File: src/rtl/alu_pkg.sv
// -----------------------------------------------------------------------------
// alu_pkg -- shared types for the sequential ALU (alu_seq / alu_muldiv).
//
// Contents:
//   alu_op_e      : 4-bit opcode encoding driven on alu_seq.ALUCtl
//   alu_state_e   : top-level control FSM states
//   is_iterative(): true for opcodes executed by the bit-serial mul/div unit
//
// Build option:
//   ALU_SEQ_DIV_EN : when defined, DIVU/REMU are iterative operations;
//                    otherwise they are treated as illegal opcodes.
// -----------------------------------------------------------------------------
package alu_pkg;

  typedef enum logic [3:0] {
    OP_ADD   = 4'd0,
    OP_SUB   = 4'd1,
    OP_AND   = 4'd2,
    OP_OR    = 4'd3,
    OP_XOR   = 4'd4,
    OP_SLT   = 4'd5,
    OP_SLTU  = 4'd6,
    OP_SLL   = 4'd7,
    OP_SRL   = 4'd8,
    OP_SRA   = 4'd9,
    OP_MUL   = 4'd10,
    OP_MULHU = 4'd11,
    OP_DIVU  = 4'd12,
    OP_REMU  = 4'd13
  } alu_op_e;

  typedef enum logic [1:0] {
    ST_IDLE = 2'd0,
    ST_BUSY = 2'd1,
    ST_DONE = 2'd2
  } alu_state_e;

  // Opcodes that go through the one-bit-per-cycle datapath.
  function automatic logic is_iterative(input logic [3:0] op);
    logic r;
    r = 1'b0;
    case (op)
      OP_MUL, OP_MULHU: r = 1'b1;
`ifdef ALU_SEQ_DIV_EN
      OP_DIVU, OP_REMU: r = 1'b1;
`endif
      default: r = 1'b0;
    endcase
    return r;
  endfunction

endpackage

File: src/rtl/alu_muldiv.sv
// -----------------------------------------------------------------------------
// alu_muldiv -- iterative shift-add multiplier and restoring divider.
//
// One bit is processed per clock; an operation takes DATA_WIDTH clocks after
// i_start. o_done is asserted combinationally during the final iteration and
// o_result carries the value that iteration produces, so the caller can
// register it on the same edge the datapath finishes.
//
// Ports:
//   clk, rst_n  : clock, asynchronous active-low reset
//   i_start     : launch an operation with i_op / i_a / i_b (ignored if busy)
//   i_op        : OP_MUL, OP_MULHU, (OP_DIVU, OP_REMU with ALU_SEQ_DIV_EN)
//   i_a, i_b    : operands (multiplicand/multiplier or dividend/divisor)
//   o_done      : final iteration in progress, o_result valid this cycle
//   o_result    : selected half of product, or quotient / remainder
//
// Build option:
//   ALU_SEQ_DIV_EN : include the restoring divider; without it no divider
//                    logic exists and only the multiplier is built.
// -----------------------------------------------------------------------------
module alu_muldiv
  import alu_pkg::*;
#(
  parameter int DATA_WIDTH = 32
) (
  input  logic                  clk,
  input  logic                  rst_n,
  input  logic                  i_start,
  input  alu_op_e               i_op,
  input  logic [DATA_WIDTH-1:0] i_a,
  input  logic [DATA_WIDTH-1:0] i_b,
  output logic                  o_done,
  output logic [DATA_WIDTH-1:0] o_result
);

  localparam int W  = DATA_WIDTH;
  localparam int CW = $clog2(W);
  localparam logic [CW-1:0] LAST = CW'(W - 1);

  logic          r_busy;
  logic [CW-1:0] r_cnt;
  alu_op_e       r_op;
  // Multiply: r_opnd = multiplicand, {r_hi, r_lo} = running product with the
  //           unconsumed multiplier bits in the low end of r_lo.
  // Divide:   r_opnd = divisor, r_hi = partial remainder, r_lo = dividend bits
  //           shifting out the top while quotient bits shift in at the bottom.
  logic [W-1:0]  r_opnd;
  logic [W-1:0]  r_hi;
  logic [W-1:0]  r_lo;

  logic [W:0]    w_mul_sum;
  logic [W-1:0]  w_hi_next;
  logic [W-1:0]  w_lo_next;
  logic          w_is_div;
  logic          w_start_div;

`ifdef ALU_SEQ_DIV_EN
  logic [W:0]    w_div_shift;
  logic          w_div_ge;

  assign w_is_div    = (r_op == OP_DIVU) || (r_op == OP_REMU);
  assign w_start_div = (i_op == OP_DIVU) || (i_op == OP_REMU);
`else
  assign w_is_div    = 1'b0;
  assign w_start_div = 1'b0;
`endif

  // One iteration of whichever algorithm is loaded.
  always_comb begin
    w_mul_sum = {1'b0, r_hi} + (r_lo[0] ? {1'b0, r_opnd} : {(W+1){1'b0}});
    w_hi_next = w_mul_sum[W:1];
    w_lo_next = {w_mul_sum[0], r_lo[W-1:1]};
`ifdef ALU_SEQ_DIV_EN
    // Partial remainder is always below the divisor, so the shifted value
    // fits in W+1 bits and the kept remainder fits back into W bits. A zero
    // divisor makes every trial succeed: quotient all-ones, remainder = A.
    w_div_shift = {r_hi, r_lo[W-1]};
    w_div_ge    = (w_div_shift >= {1'b0, r_opnd});
    if (w_is_div) begin
      w_hi_next = w_div_ge ? W'(w_div_shift - {1'b0, r_opnd}) : w_div_shift[W-1:0];
      w_lo_next = {r_lo[W-2:0], w_div_ge};
    end
`endif
  end

  assign o_done = r_busy && (r_cnt == LAST);

  always_comb begin
    o_result = '0;
    case (r_op)
      OP_MUL:   o_result = w_lo_next;
      OP_MULHU: o_result = w_hi_next;
`ifdef ALU_SEQ_DIV_EN
      OP_DIVU:  o_result = w_lo_next;
      OP_REMU:  o_result = w_hi_next;
`endif
      default:  o_result = '0;
    endcase
  end

  always_ff @(posedge clk or negedge rst_n) begin
    if (!rst_n) begin
      r_busy <= 1'b0;
      r_cnt  <= '0;
      r_op   <= OP_ADD;
      r_opnd <= '0;
      r_hi   <= '0;
      r_lo   <= '0;
    end else if (i_start && !r_busy) begin
      r_busy <= 1'b1;
      r_cnt  <= '0;
      r_op   <= i_op;
      r_hi   <= '0;
      if (w_start_div) begin
        r_opnd <= i_b;
        r_lo   <= i_a;
      end else begin
        r_opnd <= i_a;
        r_lo   <= i_b;
      end
    end else if (r_busy) begin
      r_hi <= w_hi_next;
      r_lo <= w_lo_next;
      if (o_done) begin
        r_busy <= 1'b0;
        r_cnt  <= '0;
      end else begin
        r_cnt <= r_cnt + 1'b1;
      end
    end
  end

endmodule

File: src/rtl/alu_seq.sv
// -----------------------------------------------------------------------------
// alu_seq -- sequential ALU with valid/ready handshakes on both sides.
//
// Single-cycle ops (ADD..SRA, illegal opcodes) present their result the cycle
// after acceptance. MUL/MULHU (and DIVU/REMU when enabled) run in alu_muldiv
// and present their result DATA_WIDTH+1 cycles after acceptance.
//
// Ports:
//   clk, rst_n  : clock, asynchronous active-low reset
//   in_valid    : request present on A/B/ALUCtl
//   in_ready    : request accepted on this edge if in_valid is high
//   A, B        : operands (shift amount = B[$clog2(DATA_WIDTH)-1:0])
//   ALUCtl      : opcode, see alu_pkg::alu_op_e
//   out_valid   : Result/Zero valid, held until out_ready
//   out_ready   : consumer takes the result
//   Result      : registered result
//   Zero        : Result == 0
//
// Build option:
//   ALU_SEQ_DIV_EN : enables DIVU/REMU; otherwise opcodes 12/13 return 0
//                    with single-cycle latency.
// -----------------------------------------------------------------------------
module alu_seq
  import alu_pkg::*;
#(
  parameter int DATA_WIDTH = 32
) (
  input  logic                  clk,
  input  logic                  rst_n,
  input  logic                  in_valid,
  output logic                  in_ready,
  input  logic [DATA_WIDTH-1:0] A,
  input  logic [DATA_WIDTH-1:0] B,
  input  logic [3:0]            ALUCtl,
  output logic                  out_valid,
  input  logic                  out_ready,
  output logic [DATA_WIDTH-1:0] Result,
  output logic                  Zero
);

  localparam int W   = DATA_WIDTH;
  localparam int SHW = $clog2(W);

  alu_state_e   r_state;
  alu_state_e   w_state_next;
  logic [W-1:0] r_result;

  alu_op_e      w_op;
  logic         w_iterative;
  logic         w_accept;
  logic         w_md_start;
  logic         w_md_done;
  logic [W-1:0] w_md_result;
  logic [W-1:0] w_alu_result;
  logic [SHW-1:0] w_shamt;

  assign w_op        = alu_op_e'(ALUCtl);
  assign w_iterative = is_iterative(ALUCtl);
  assign w_shamt     = B[SHW-1:0];

  // Single-cycle datapath, evaluated on the live inputs and captured into
  // r_result on the accept edge.
  always_comb begin
    w_alu_result = '0;
    case (w_op)
      OP_ADD:  w_alu_result = A + B;
      OP_SUB:  w_alu_result = A - B;
      OP_AND:  w_alu_result = A & B;
      OP_OR:   w_alu_result = A | B;
      OP_XOR:  w_alu_result = A ^ B;
      OP_SLT:  w_alu_result = {{(W-1){1'b0}}, ($signed(A) < $signed(B))};
      OP_SLTU: w_alu_result = {{(W-1){1'b0}}, (A < B)};
      OP_SLL:  w_alu_result = A << w_shamt;
      OP_SRL:  w_alu_result = A >> w_shamt;
      OP_SRA:  w_alu_result = $signed(A) >>> w_shamt;
      default: w_alu_result = '0;
    endcase
  end

  alu_muldiv #(
    .DATA_WIDTH (W)
  ) u_muldiv (
    .clk      (clk),
    .rst_n    (rst_n),
    .i_start  (w_md_start),
    .i_op     (w_op),
    .i_a      (A),
    .i_b      (B),
    .o_done   (w_md_done),
    .o_result (w_md_result)
  );

  // Control FSM: next state and handshake outputs.
  always_comb begin
    w_state_next = r_state;
    in_ready     = 1'b0;
    out_valid    = 1'b0;
    w_md_start   = 1'b0;
    w_accept     = 1'b0;
    case (r_state)
      ST_IDLE: begin
        in_ready = 1'b1;
      end
      ST_BUSY: begin
        if (w_md_done) begin
          w_state_next = ST_DONE;
        end
      end
      ST_DONE: begin
        out_valid = 1'b1;
        // A new request may only enter while the current result leaves.
        in_ready  = out_ready;
        if (out_ready) begin
          w_state_next = ST_IDLE;
        end
      end
      default: begin
        w_state_next = ST_IDLE;
      end
    endcase
    w_accept = in_valid && in_ready;
    if (w_accept) begin
      w_state_next = w_iterative ? ST_BUSY : ST_DONE;
      w_md_start   = w_iterative;
    end
  end

  always_ff @(posedge clk or negedge rst_n) begin
    if (!rst_n) begin
      r_state <= ST_IDLE;
    end else begin
      r_state <= w_state_next;
    end
  end

  always_ff @(posedge clk or negedge rst_n) begin
    if (!rst_n) begin
      r_result <= '0;
    end else if (w_accept && !w_iterative) begin
      r_result <= w_alu_result;
    end else if ((r_state == ST_BUSY) && w_md_done) begin
      r_result <= w_md_result;
    end
  end

  assign Result = r_result;
  assign Zero   = (r_result == '0);

endmodule

File: config.mk
export PLATFORM = asap7
export DESIGN_NAME = alu_seq
export DESIGN_NICKNAME = d
export VERILOG_FILES = /design/src/rtl/alu_pkg.sv /design/src/rtl/alu_muldiv.sv /design/src/rtl/alu_seq.sv
export SDC_FILE = /design/constraint.sdc
export NUM_CORES = 1
export LEC_CHECK = 0
export BUFFER_PORTS_ARGS = -buffer_cell BUFx2_ASAP7_75t_R
export CORE_ASPECT_RATIO = 0.8
export CORE_MARGIN = 1
export CORE_UTILIZATION = 60
export CORNER = WC
export CTS_CLUSTER_DIAMETER = 5
export DETAILED_ROUTE_END_ITERATION = 10
export PLACE_DENSITY = 0.8
export SLEW_MARGIN = 40
export SYNTH_ARGS = -nofsm -noshare
export SYNTH_HDL_FRONTEND = slang
export SYNTH_SLANG_ARGS = --single-unit
File: constraint.sdc
# times in ps, capacitances in fF
create_clock -name clk -period 1380 [get_ports clk]
set_input_delay 138 -clock clk [delete_from_list [all_inputs] [get_ports clk]]
set_output_delay 138 -clock clk [all_outputs]
set_load 2 [all_outputs]
==> out/metrics.cfg, run 1 <==
[global_route]
grt-busiest-layer = M2
wire_length_of_the_first_global_routing_pass_um = 13700
grtUsagem2_pct = 43.2
m3_usage_pct = 33.5
number_of_global_route_vias_before_repair = 23400
global_route.overflow_total = 0
groute.usage.overall_pct = 18.5
grt_util_m4_pct = 10.3
pin_count_of_the_biggest_net_entering_global_routing = 76

[pwr]
p_per_area_nw_per_um2 = 3340
cellLeakagePower_nw = 3420
power.share.switching_pct = 43.7
combinationalPowerShare_pct = 65.6
total_net_switching_power_uw = 467
part_of_the_total_power_dissipated_in_the_clock_network_pct = 11.7
p_int_uw = 600
total_power_mw = 1.07
power_frac_seq_pct = 22.7
power.ir.vdd_worst_mv = 2.11

[setup_path]
critical_path_arrival_ps = 1056
rr_startpoint = u_muldiv.r_lo[0]$_DFFE_PN0P_
path_max_fanout = 71
required_time_reported_for_the_critical_path_endpoint_ps = 1452
endpoint_kind = register
timing.setup.critical_path_class = primary input to register
worst_setup_sp = B[0]
crit_path_start_kind = primary input

[clock_network]
cts_setup_buffers = 0
postCtsResizedCells = 0
clkTransAtPathRegs_ps = 19
tritoncts = done
insertion_delay_ps = 119
numCtsBuffers = 17
ctsHoldBuffers = 0
cell_at_the_root_of_the_clock_tree = BUFx8_ASAP7_75t_R
tritoncts_num_sinks = 140
clock_tree.htree_level_count = 4
cts_buffer_depth = 2

[layout]
layout.cells.most_common_list = 289 x AO21x1_ASAP7_75t_R, 191 x INVx1_ASAP7_75t_R, 179 x OA211x2_ASAP7_75t_R
layout_commonest_cell = AO21x1_ASAP7_75t_R
layout.cell_area.non_filler_sq_um = 321
num-nets-final = 2806
final_layout_size_suffix_gt1_share_pct = 40.3
antenna_cells = 0
area_growth_pct = 5.56
layoutNonFillerInstCount = 2930
finalCoreUtilization_pct = 63.9

[timing]
final-hold-violation-count = 0
timing.fmax_mhz = 1020
slew_viol_final = 0
finalCriticalPeriod_ps = 984
slew_headroom_pct = 35.6
worstMarginPinSlew_ps = 206
timing.final.setup_violations = 0
grt_setup_unrepaired = no
accumulated_negative_setup_slack_ps = 0
whs_ps = 9.54
finalCritPeriodShare_pct = 71.3
finClkSkew_ps = 12.1
worst_slack_ps = 396

[route]
num_vias = 28300
detail-route-antenna-nets = 0
route.final.wire_length_um = 9610
route.detailed.vias_per_inst = 9.65
dr.pass1.iters = 4
detail_route.wl_per_cell_um = 3.28
detail_route.drc_violations = 0
initial_drc_count = 1009

[die]
floorplan.die.width_um = 27.2
dieHeight_um = 22.1
boundaryPins = 107
core_area_sq_um = 502
floorplan.die_area_sq_um = 601
floorplan.rows = 74
initial_core_util_pct = 60.5

[placement]
placed_cells = 2881
detailed_place_hpwl_um = 7380
placement.setup.worst_slack_ps = 303
post_dp_cell_area_sq_um = 309
portBuffers = 106
routabilityCongestion = 0.719

[outcome]
run_status = complete, no violations

[yosys]
synthesis.yosys.warnings = 1
yosys_register_bits = 140
postSynthAreaPerCell_sq_um = 0.115
number_of_different_library_cells_in_the_post_synthesis_netlist = 42
async_reset_ff_share_pct = 100
synthesized_instance_count = 2645
synthesis.area_sq_um = 304
yosysSeqAreaShare_pct = 17.5
ys_dominant_reg_cell = DFFASRHQNx1_ASAP7_75t_R

[run]
max_cap_viol_count = 0

[min_path]
worst_hold_path_type = primary input to asynchronous set/reset pin

cell families (layout without fill, tap and decap cells):
family	after synthesis	after routing	synth area share (%)
AND/OR/NAND/NOR	834	834	24.7
adder cells (fa/ha/maj)	92	92	4.05
buffers and inverters	439	399	8.85
flip-flops	140	140	17.5
other	1	140	0.0144
XOR/XNOR	130	130	6.89
AO/OA/AOI/OAI	1009	1009	38.1
path summary, 6_finish.rpt:
kind | endpoint | slack (ps) | depth (start not counted)
max reg2reg | Result[28]$_DFFE_PN0P_ | 505 | 14
min in group clk | r_state[1]$_DFFE_PN0P_ | 57 | 3
max | Result[31]$_DFFE_PN0P_ | 396 | 17
max in group asynchronous | u_muldiv.r_lo[5]$_DFFE_PN0P_ | 1197 | 4
min | u_muldiv.r_hi[19]$_DFFE_PN0P_ | 10 | 1
min reg2reg | u_muldiv.r_lo[22]$_DFFE_PN0P_ | 79 | 1
cells in the mapped netlist (all sizes together) (27+ instances only):
cell | n | area share (%)
AND2 | 172 | 5.0
AND3 | 80 | 2.3
AND4 | 32 | 1.1
AO21 | 290 | 8.4
AO221 | 48 | 2.3
AO32 | 27 | 1.0
AOI21 | 87 | 3.3
BUF | 243 | 6.0
DFFASRHQN | 140 | 17
INV | 196 | 2.8
MAJ | 89 | 3.8
NAND2 | 120 | 3.5
NOR2 | 135 | 3.9
OA21 | 174 | 5.8
OA211 | 179 | 6.9
OAI21 | 82 | 3.1
OAI22 | 30 | 1.4
OR2 | 103 | 3.0
OR3 | 136 | 3.9
OR4 | 32 | 1.1
XNOR2 | 97 | 5.1
XOR2 | 33 | 1.7
layout make-up:
| class | instances | area [sq um] |
|---|---|---|
| fill | 2602 | 181 |
| tap | 186 | 5.42 |
| clock inverter | 10 | 1.15 |
| inverter | 196 | 8.69 |
| tie | 140 | 6.12 |
| sequential | 140 | 53.1 |
| timing repair buffer | 171 | 16.2 |
| clock buffer | 22 | 6.24 |
| multi-input combinational | 2065 | 224 |
critical path, cell delays in order:
cell and delay [ps]:
BUFx5_ASAP7_75t_R 76, INVx1_ASAP7_75t_R 104, OR3x1_ASAP7_75t_R 72, AO221x1_ASAP7_75t_R 55
AOI211x1_ASAP7_75t_R 45, OAI21x1_ASAP7_75t_R 43, AO211x2_ASAP7_75t_R 51, AO21x1_ASAP7_75t_R 56
AO21x1_ASAP7_75t_R 47, MAJx2_ASAP7_75t_R 47, AOI21x1_ASAP7_75t_R 24, FAx1_ASAP7_75t_R 61
AO221x1_ASAP7_75t_R 61, NOR2x1_ASAP7_75t_R 17, OA211x2_ASAP7_75t_R 66, OA211x2_ASAP7_75t_R 57
AOI21x1_ASAP7_75t_R 19
flip-flops by register name (all words and copies together) (netlist names):
register         flops
Result              32
r_state              2
u_muldiv.r_busy      1
u_muldiv.r_cnt       5
u_muldiv.r_hi       32
u_muldiv.r_lo       32
u_muldiv.r_op        4
u_muldiv.r_opnd     32
routing by layer:
layer  wire length, um  share of wire [%]
M4                2150                 22
M2                2890                 30
M6                  23               0.24
M7                   0                  0
M3                4200                 44
M5                 348                3.6
power groups by stage:
stage          logic (mW)  registers (mW)  clock network [mW]
2_1_floorplan       0.629           0.206                   0
3_3_place_gp        0.665           0.243                   0
3_5_place_dp        0.677           0.243                   0
4_1_cts             0.680           0.242               0.125
5_1_grt             0.722           0.246               0.129
6_report            0.702           0.243               0.125
Note: power is estimated with default switching activity, not from simulation.
==> run 2: changes to the inputs <==
==> constraint.sdc (replaced) <==
# times in ps, capacitances in fF
create_clock -name clk -period 930 [get_ports clk]
set_input_delay 93 -clock clk [delete_from_list [all_inputs] [get_ports clk]]
set_output_delay 93 -clock clk [all_outputs]
set_load 2 [all_outputs]
==> out/metrics.cfg, run 2 (synthesis gave the netlist of run 1 again) <==
[die]
initial_core_util_pct = 60.5
floorplan.die_area_sq_um = 601
core_area_sq_um = 502
boundaryPins = 107
dieHeight_um = 22.1
floorplan.rows = 74
floorplan.die.width_um = 27.2

[clock_network]
clock_tree.htree_level_count = 4
cts_setup_buffers = 0
insertion_delay_ps = 126
clkTransAtPathRegs_ps = 20
cts_buffer_depth = 2
ctsHoldBuffers = 1
cell_at_the_root_of_the_clock_tree = BUFx8_ASAP7_75t_R
tritoncts = done
tritoncts_num_sinks = 140
numCtsBuffers = 17
postCtsResizedCells = 0

[placement]
placement.setup.worst_slack_ps = 50.3
post_dp_cell_area_sq_um = 313
portBuffers = 106
detailed_place_hpwl_um = 7650
placed_cells = 2910
routabilityCongestion = 0.744

[layout]
area_growth_pct = 6.79
layoutNonFillerInstCount = 2969
num-nets-final = 2845
multi_input_area_sq_um = 224
layout_commonest_cell = AO21x1_ASAP7_75t_R
finalCoreUtilization_pct = 64.7
antenna_cells = 0
layout.cell_area.non_filler_sq_um = 324
fill_cells = 2598
final_layout_size_suffix_gt1_share_pct = 41.1
layout.cells.most_common_list = 289 x AO21x1_ASAP7_75t_R, 191 x INVx1_ASAP7_75t_R, 179 x OA211x2_ASAP7_75t_R
seq_area_sq_um = 53.1

[timing]
timing.fmax_mhz = 1220
whs_ps = 5.53
accumulated_negative_setup_slack_ps = 0
finClkSkew_ps = 18.4
timing.final.setup_violations = 0
worstMarginPinSlew_ps = 206
worst_slack_ps = 107
finalCriticalPeriod_ps = 823
slew_headroom_pct = 35.6
slew_viol_final = 0
grt_setup_unrepaired = no
finalCritPeriodShare_pct = 88.5
final-hold-violation-count = 0

[outcome]
run_status = complete, no violations

[global_route]
number_of_global_route_vias_before_repair = 23400
pin_count_of_the_biggest_net_entering_global_routing = 76
wire_length_of_the_first_global_routing_pass_um = 14000
m3_usage_pct = 34.7
grt-busiest-layer = M2
global_route.overflow_total = 0
grt_util_m4_pct = 10.9
groute.usage.overall_pct = 19.1
grtUsagem2_pct = 43.5

[route]
num_vias = 28500
dr.pass1.iters = 4
initial_drc_count = 1126
route.final.wire_length_um = 9820
detail_route.wl_per_cell_um = 3.31
detail-route-antenna-nets = 0
route.detailed.vias_per_inst = 9.59
detail_route.drc_violations = 0

[run]
max_cap_viol_count = 0

[setup_path]
critical_path.cell_chain = BUFx3 -> BUFx3 -> BUFx3 -> BUFx3 -> NOR2x1 -> XNOR2x2 -> OA31x2 -> OA21x2 -> OA31x2 -> OA21x2 -> OA211x2 -> XNOR2x1 -> AO221x1 -> OA211x2
required_time_reported_for_the_critical_path_endpoint_ps = 1040
path_max_fanout = 23
critical-path-top-delay-family = compound AO/OA/AOI/OAI gates
crit_path_max_incr_delay_ps = 117
crit_path_start_kind = register
critPathMostFrequentCell = BUFx3_ASAP7_75t_R
critical_path_arrival_ps = 933
critical_path.slowest_cell = DFFASRHQNx1_ASAP7_75t_R
timing.setup.critical_path_class = register to register
timing.critical_path.buf_inv = 4
endpoint_kind = register

[pwr]
p_int_uw = 880
total_net_switching_power_uw = 703
cellLeakagePower_nw = 3510
p_per_area_nw_per_um2 = 4890
combinationalPowerShare_pct = 65.6
power_frac_seq_pct = 23.1
power.ir.vdd_worst_mv = 2.67
total_power_mw = 1.59
power.share.switching_pct = 44.3
part_of_the_total_power_dissipated_in_the_clock_network_pct = 11.3

[min_path]
worst_hold_path_type = primary input to asynchronous set/reset pin

==> run 2: layer usage <==
layer,up-vias,wire [um]
M6,6,27
M3,3621,4280
M1,9571,-
M4,391,2210
M7,-,17
M2,14900,2900
M5,31,382
==> run 2: area by class of cell <==
cell class	count	area share (%)
Clock buffer	21	1.77
Inverter	196	2.67
Clock inverter	11	0.387
Tap cell	186	1.67
Tie cell	140	1.89
Sequential cell	140	16.4
Timing Repair Buffer	210	6.26
Multi-Input combinational cell	2065	69.0
==> run 2: power groups by stage <==
stage | Clock (mW) | Sequential (mW) | Combinational, mW
2_1_floorplan | 0 | 0.306 | 0.931
3_3_place_gp | 0 | 0.366 | 0.993
3_5_place_dp | 0 | 0.368 | 1.01
4_1_cts | 0.178 | 0.366 | 1.01
5_1_grt | 0.184 | 0.372 | 1.07
6_report | 0.179 | 0.367 | 1.04
==> run 2: final timing paths <==
check | startpoint | endpoint | slack (ps) | cells past startpoint
min in group clk | out_ready | r_state[1]$_DFFE_PN0P_ | 14 | 3
worst max-delay path | u_muldiv.r_lo[0]$_DFFE_PN0P_ | Result[28]$_DFFE_PN0P_ | 107 | 14
worst max register to register | u_muldiv.r_lo[0]$_DFFE_PN0P_ | Result[28]$_DFFE_PN0P_ | 107 | 14
worst min register to register | u_muldiv.r_lo[27]$_DFFE_PN0P_ | u_muldiv.r_lo[26]$_DFFE_PN0P_ | 75 | 1
worst min-delay path | rst_n | u_muldiv.r_opnd[18]$_DFFE_PN0P_ | 6 | 3
max in group asynchronous | rst_n | u_muldiv.r_opnd[6]$_DFFE_PN0P_ | 683 | 7
==> run 2: worst reg2reg max path: stages, from the launching register on <==
cell and delay [ps]:
DFFASRHQNx1_ASAP7_75t_R 117, BUFx3_ASAP7_75t_R 53, BUFx3_ASAP7_75t_R 41, BUFx3_ASAP7_75t_R 47, BUFx3_ASAP7_75t_R 70, NOR2x1_ASAP7_75t_R 47
XNOR2x2_ASAP7_75t_R 66, OA31x2_ASAP7_75t_R 49, OA21x2_ASAP7_75t_R 42, OA31x2_ASAP7_75t_R 46, OA21x2_ASAP7_75t_R 35, OA211x2_ASAP7_75t_R 59
XNOR2x1_ASAP7_75t_R 40, AO221x1_ASAP7_75t_R 48, OA211x2_ASAP7_75t_R 57
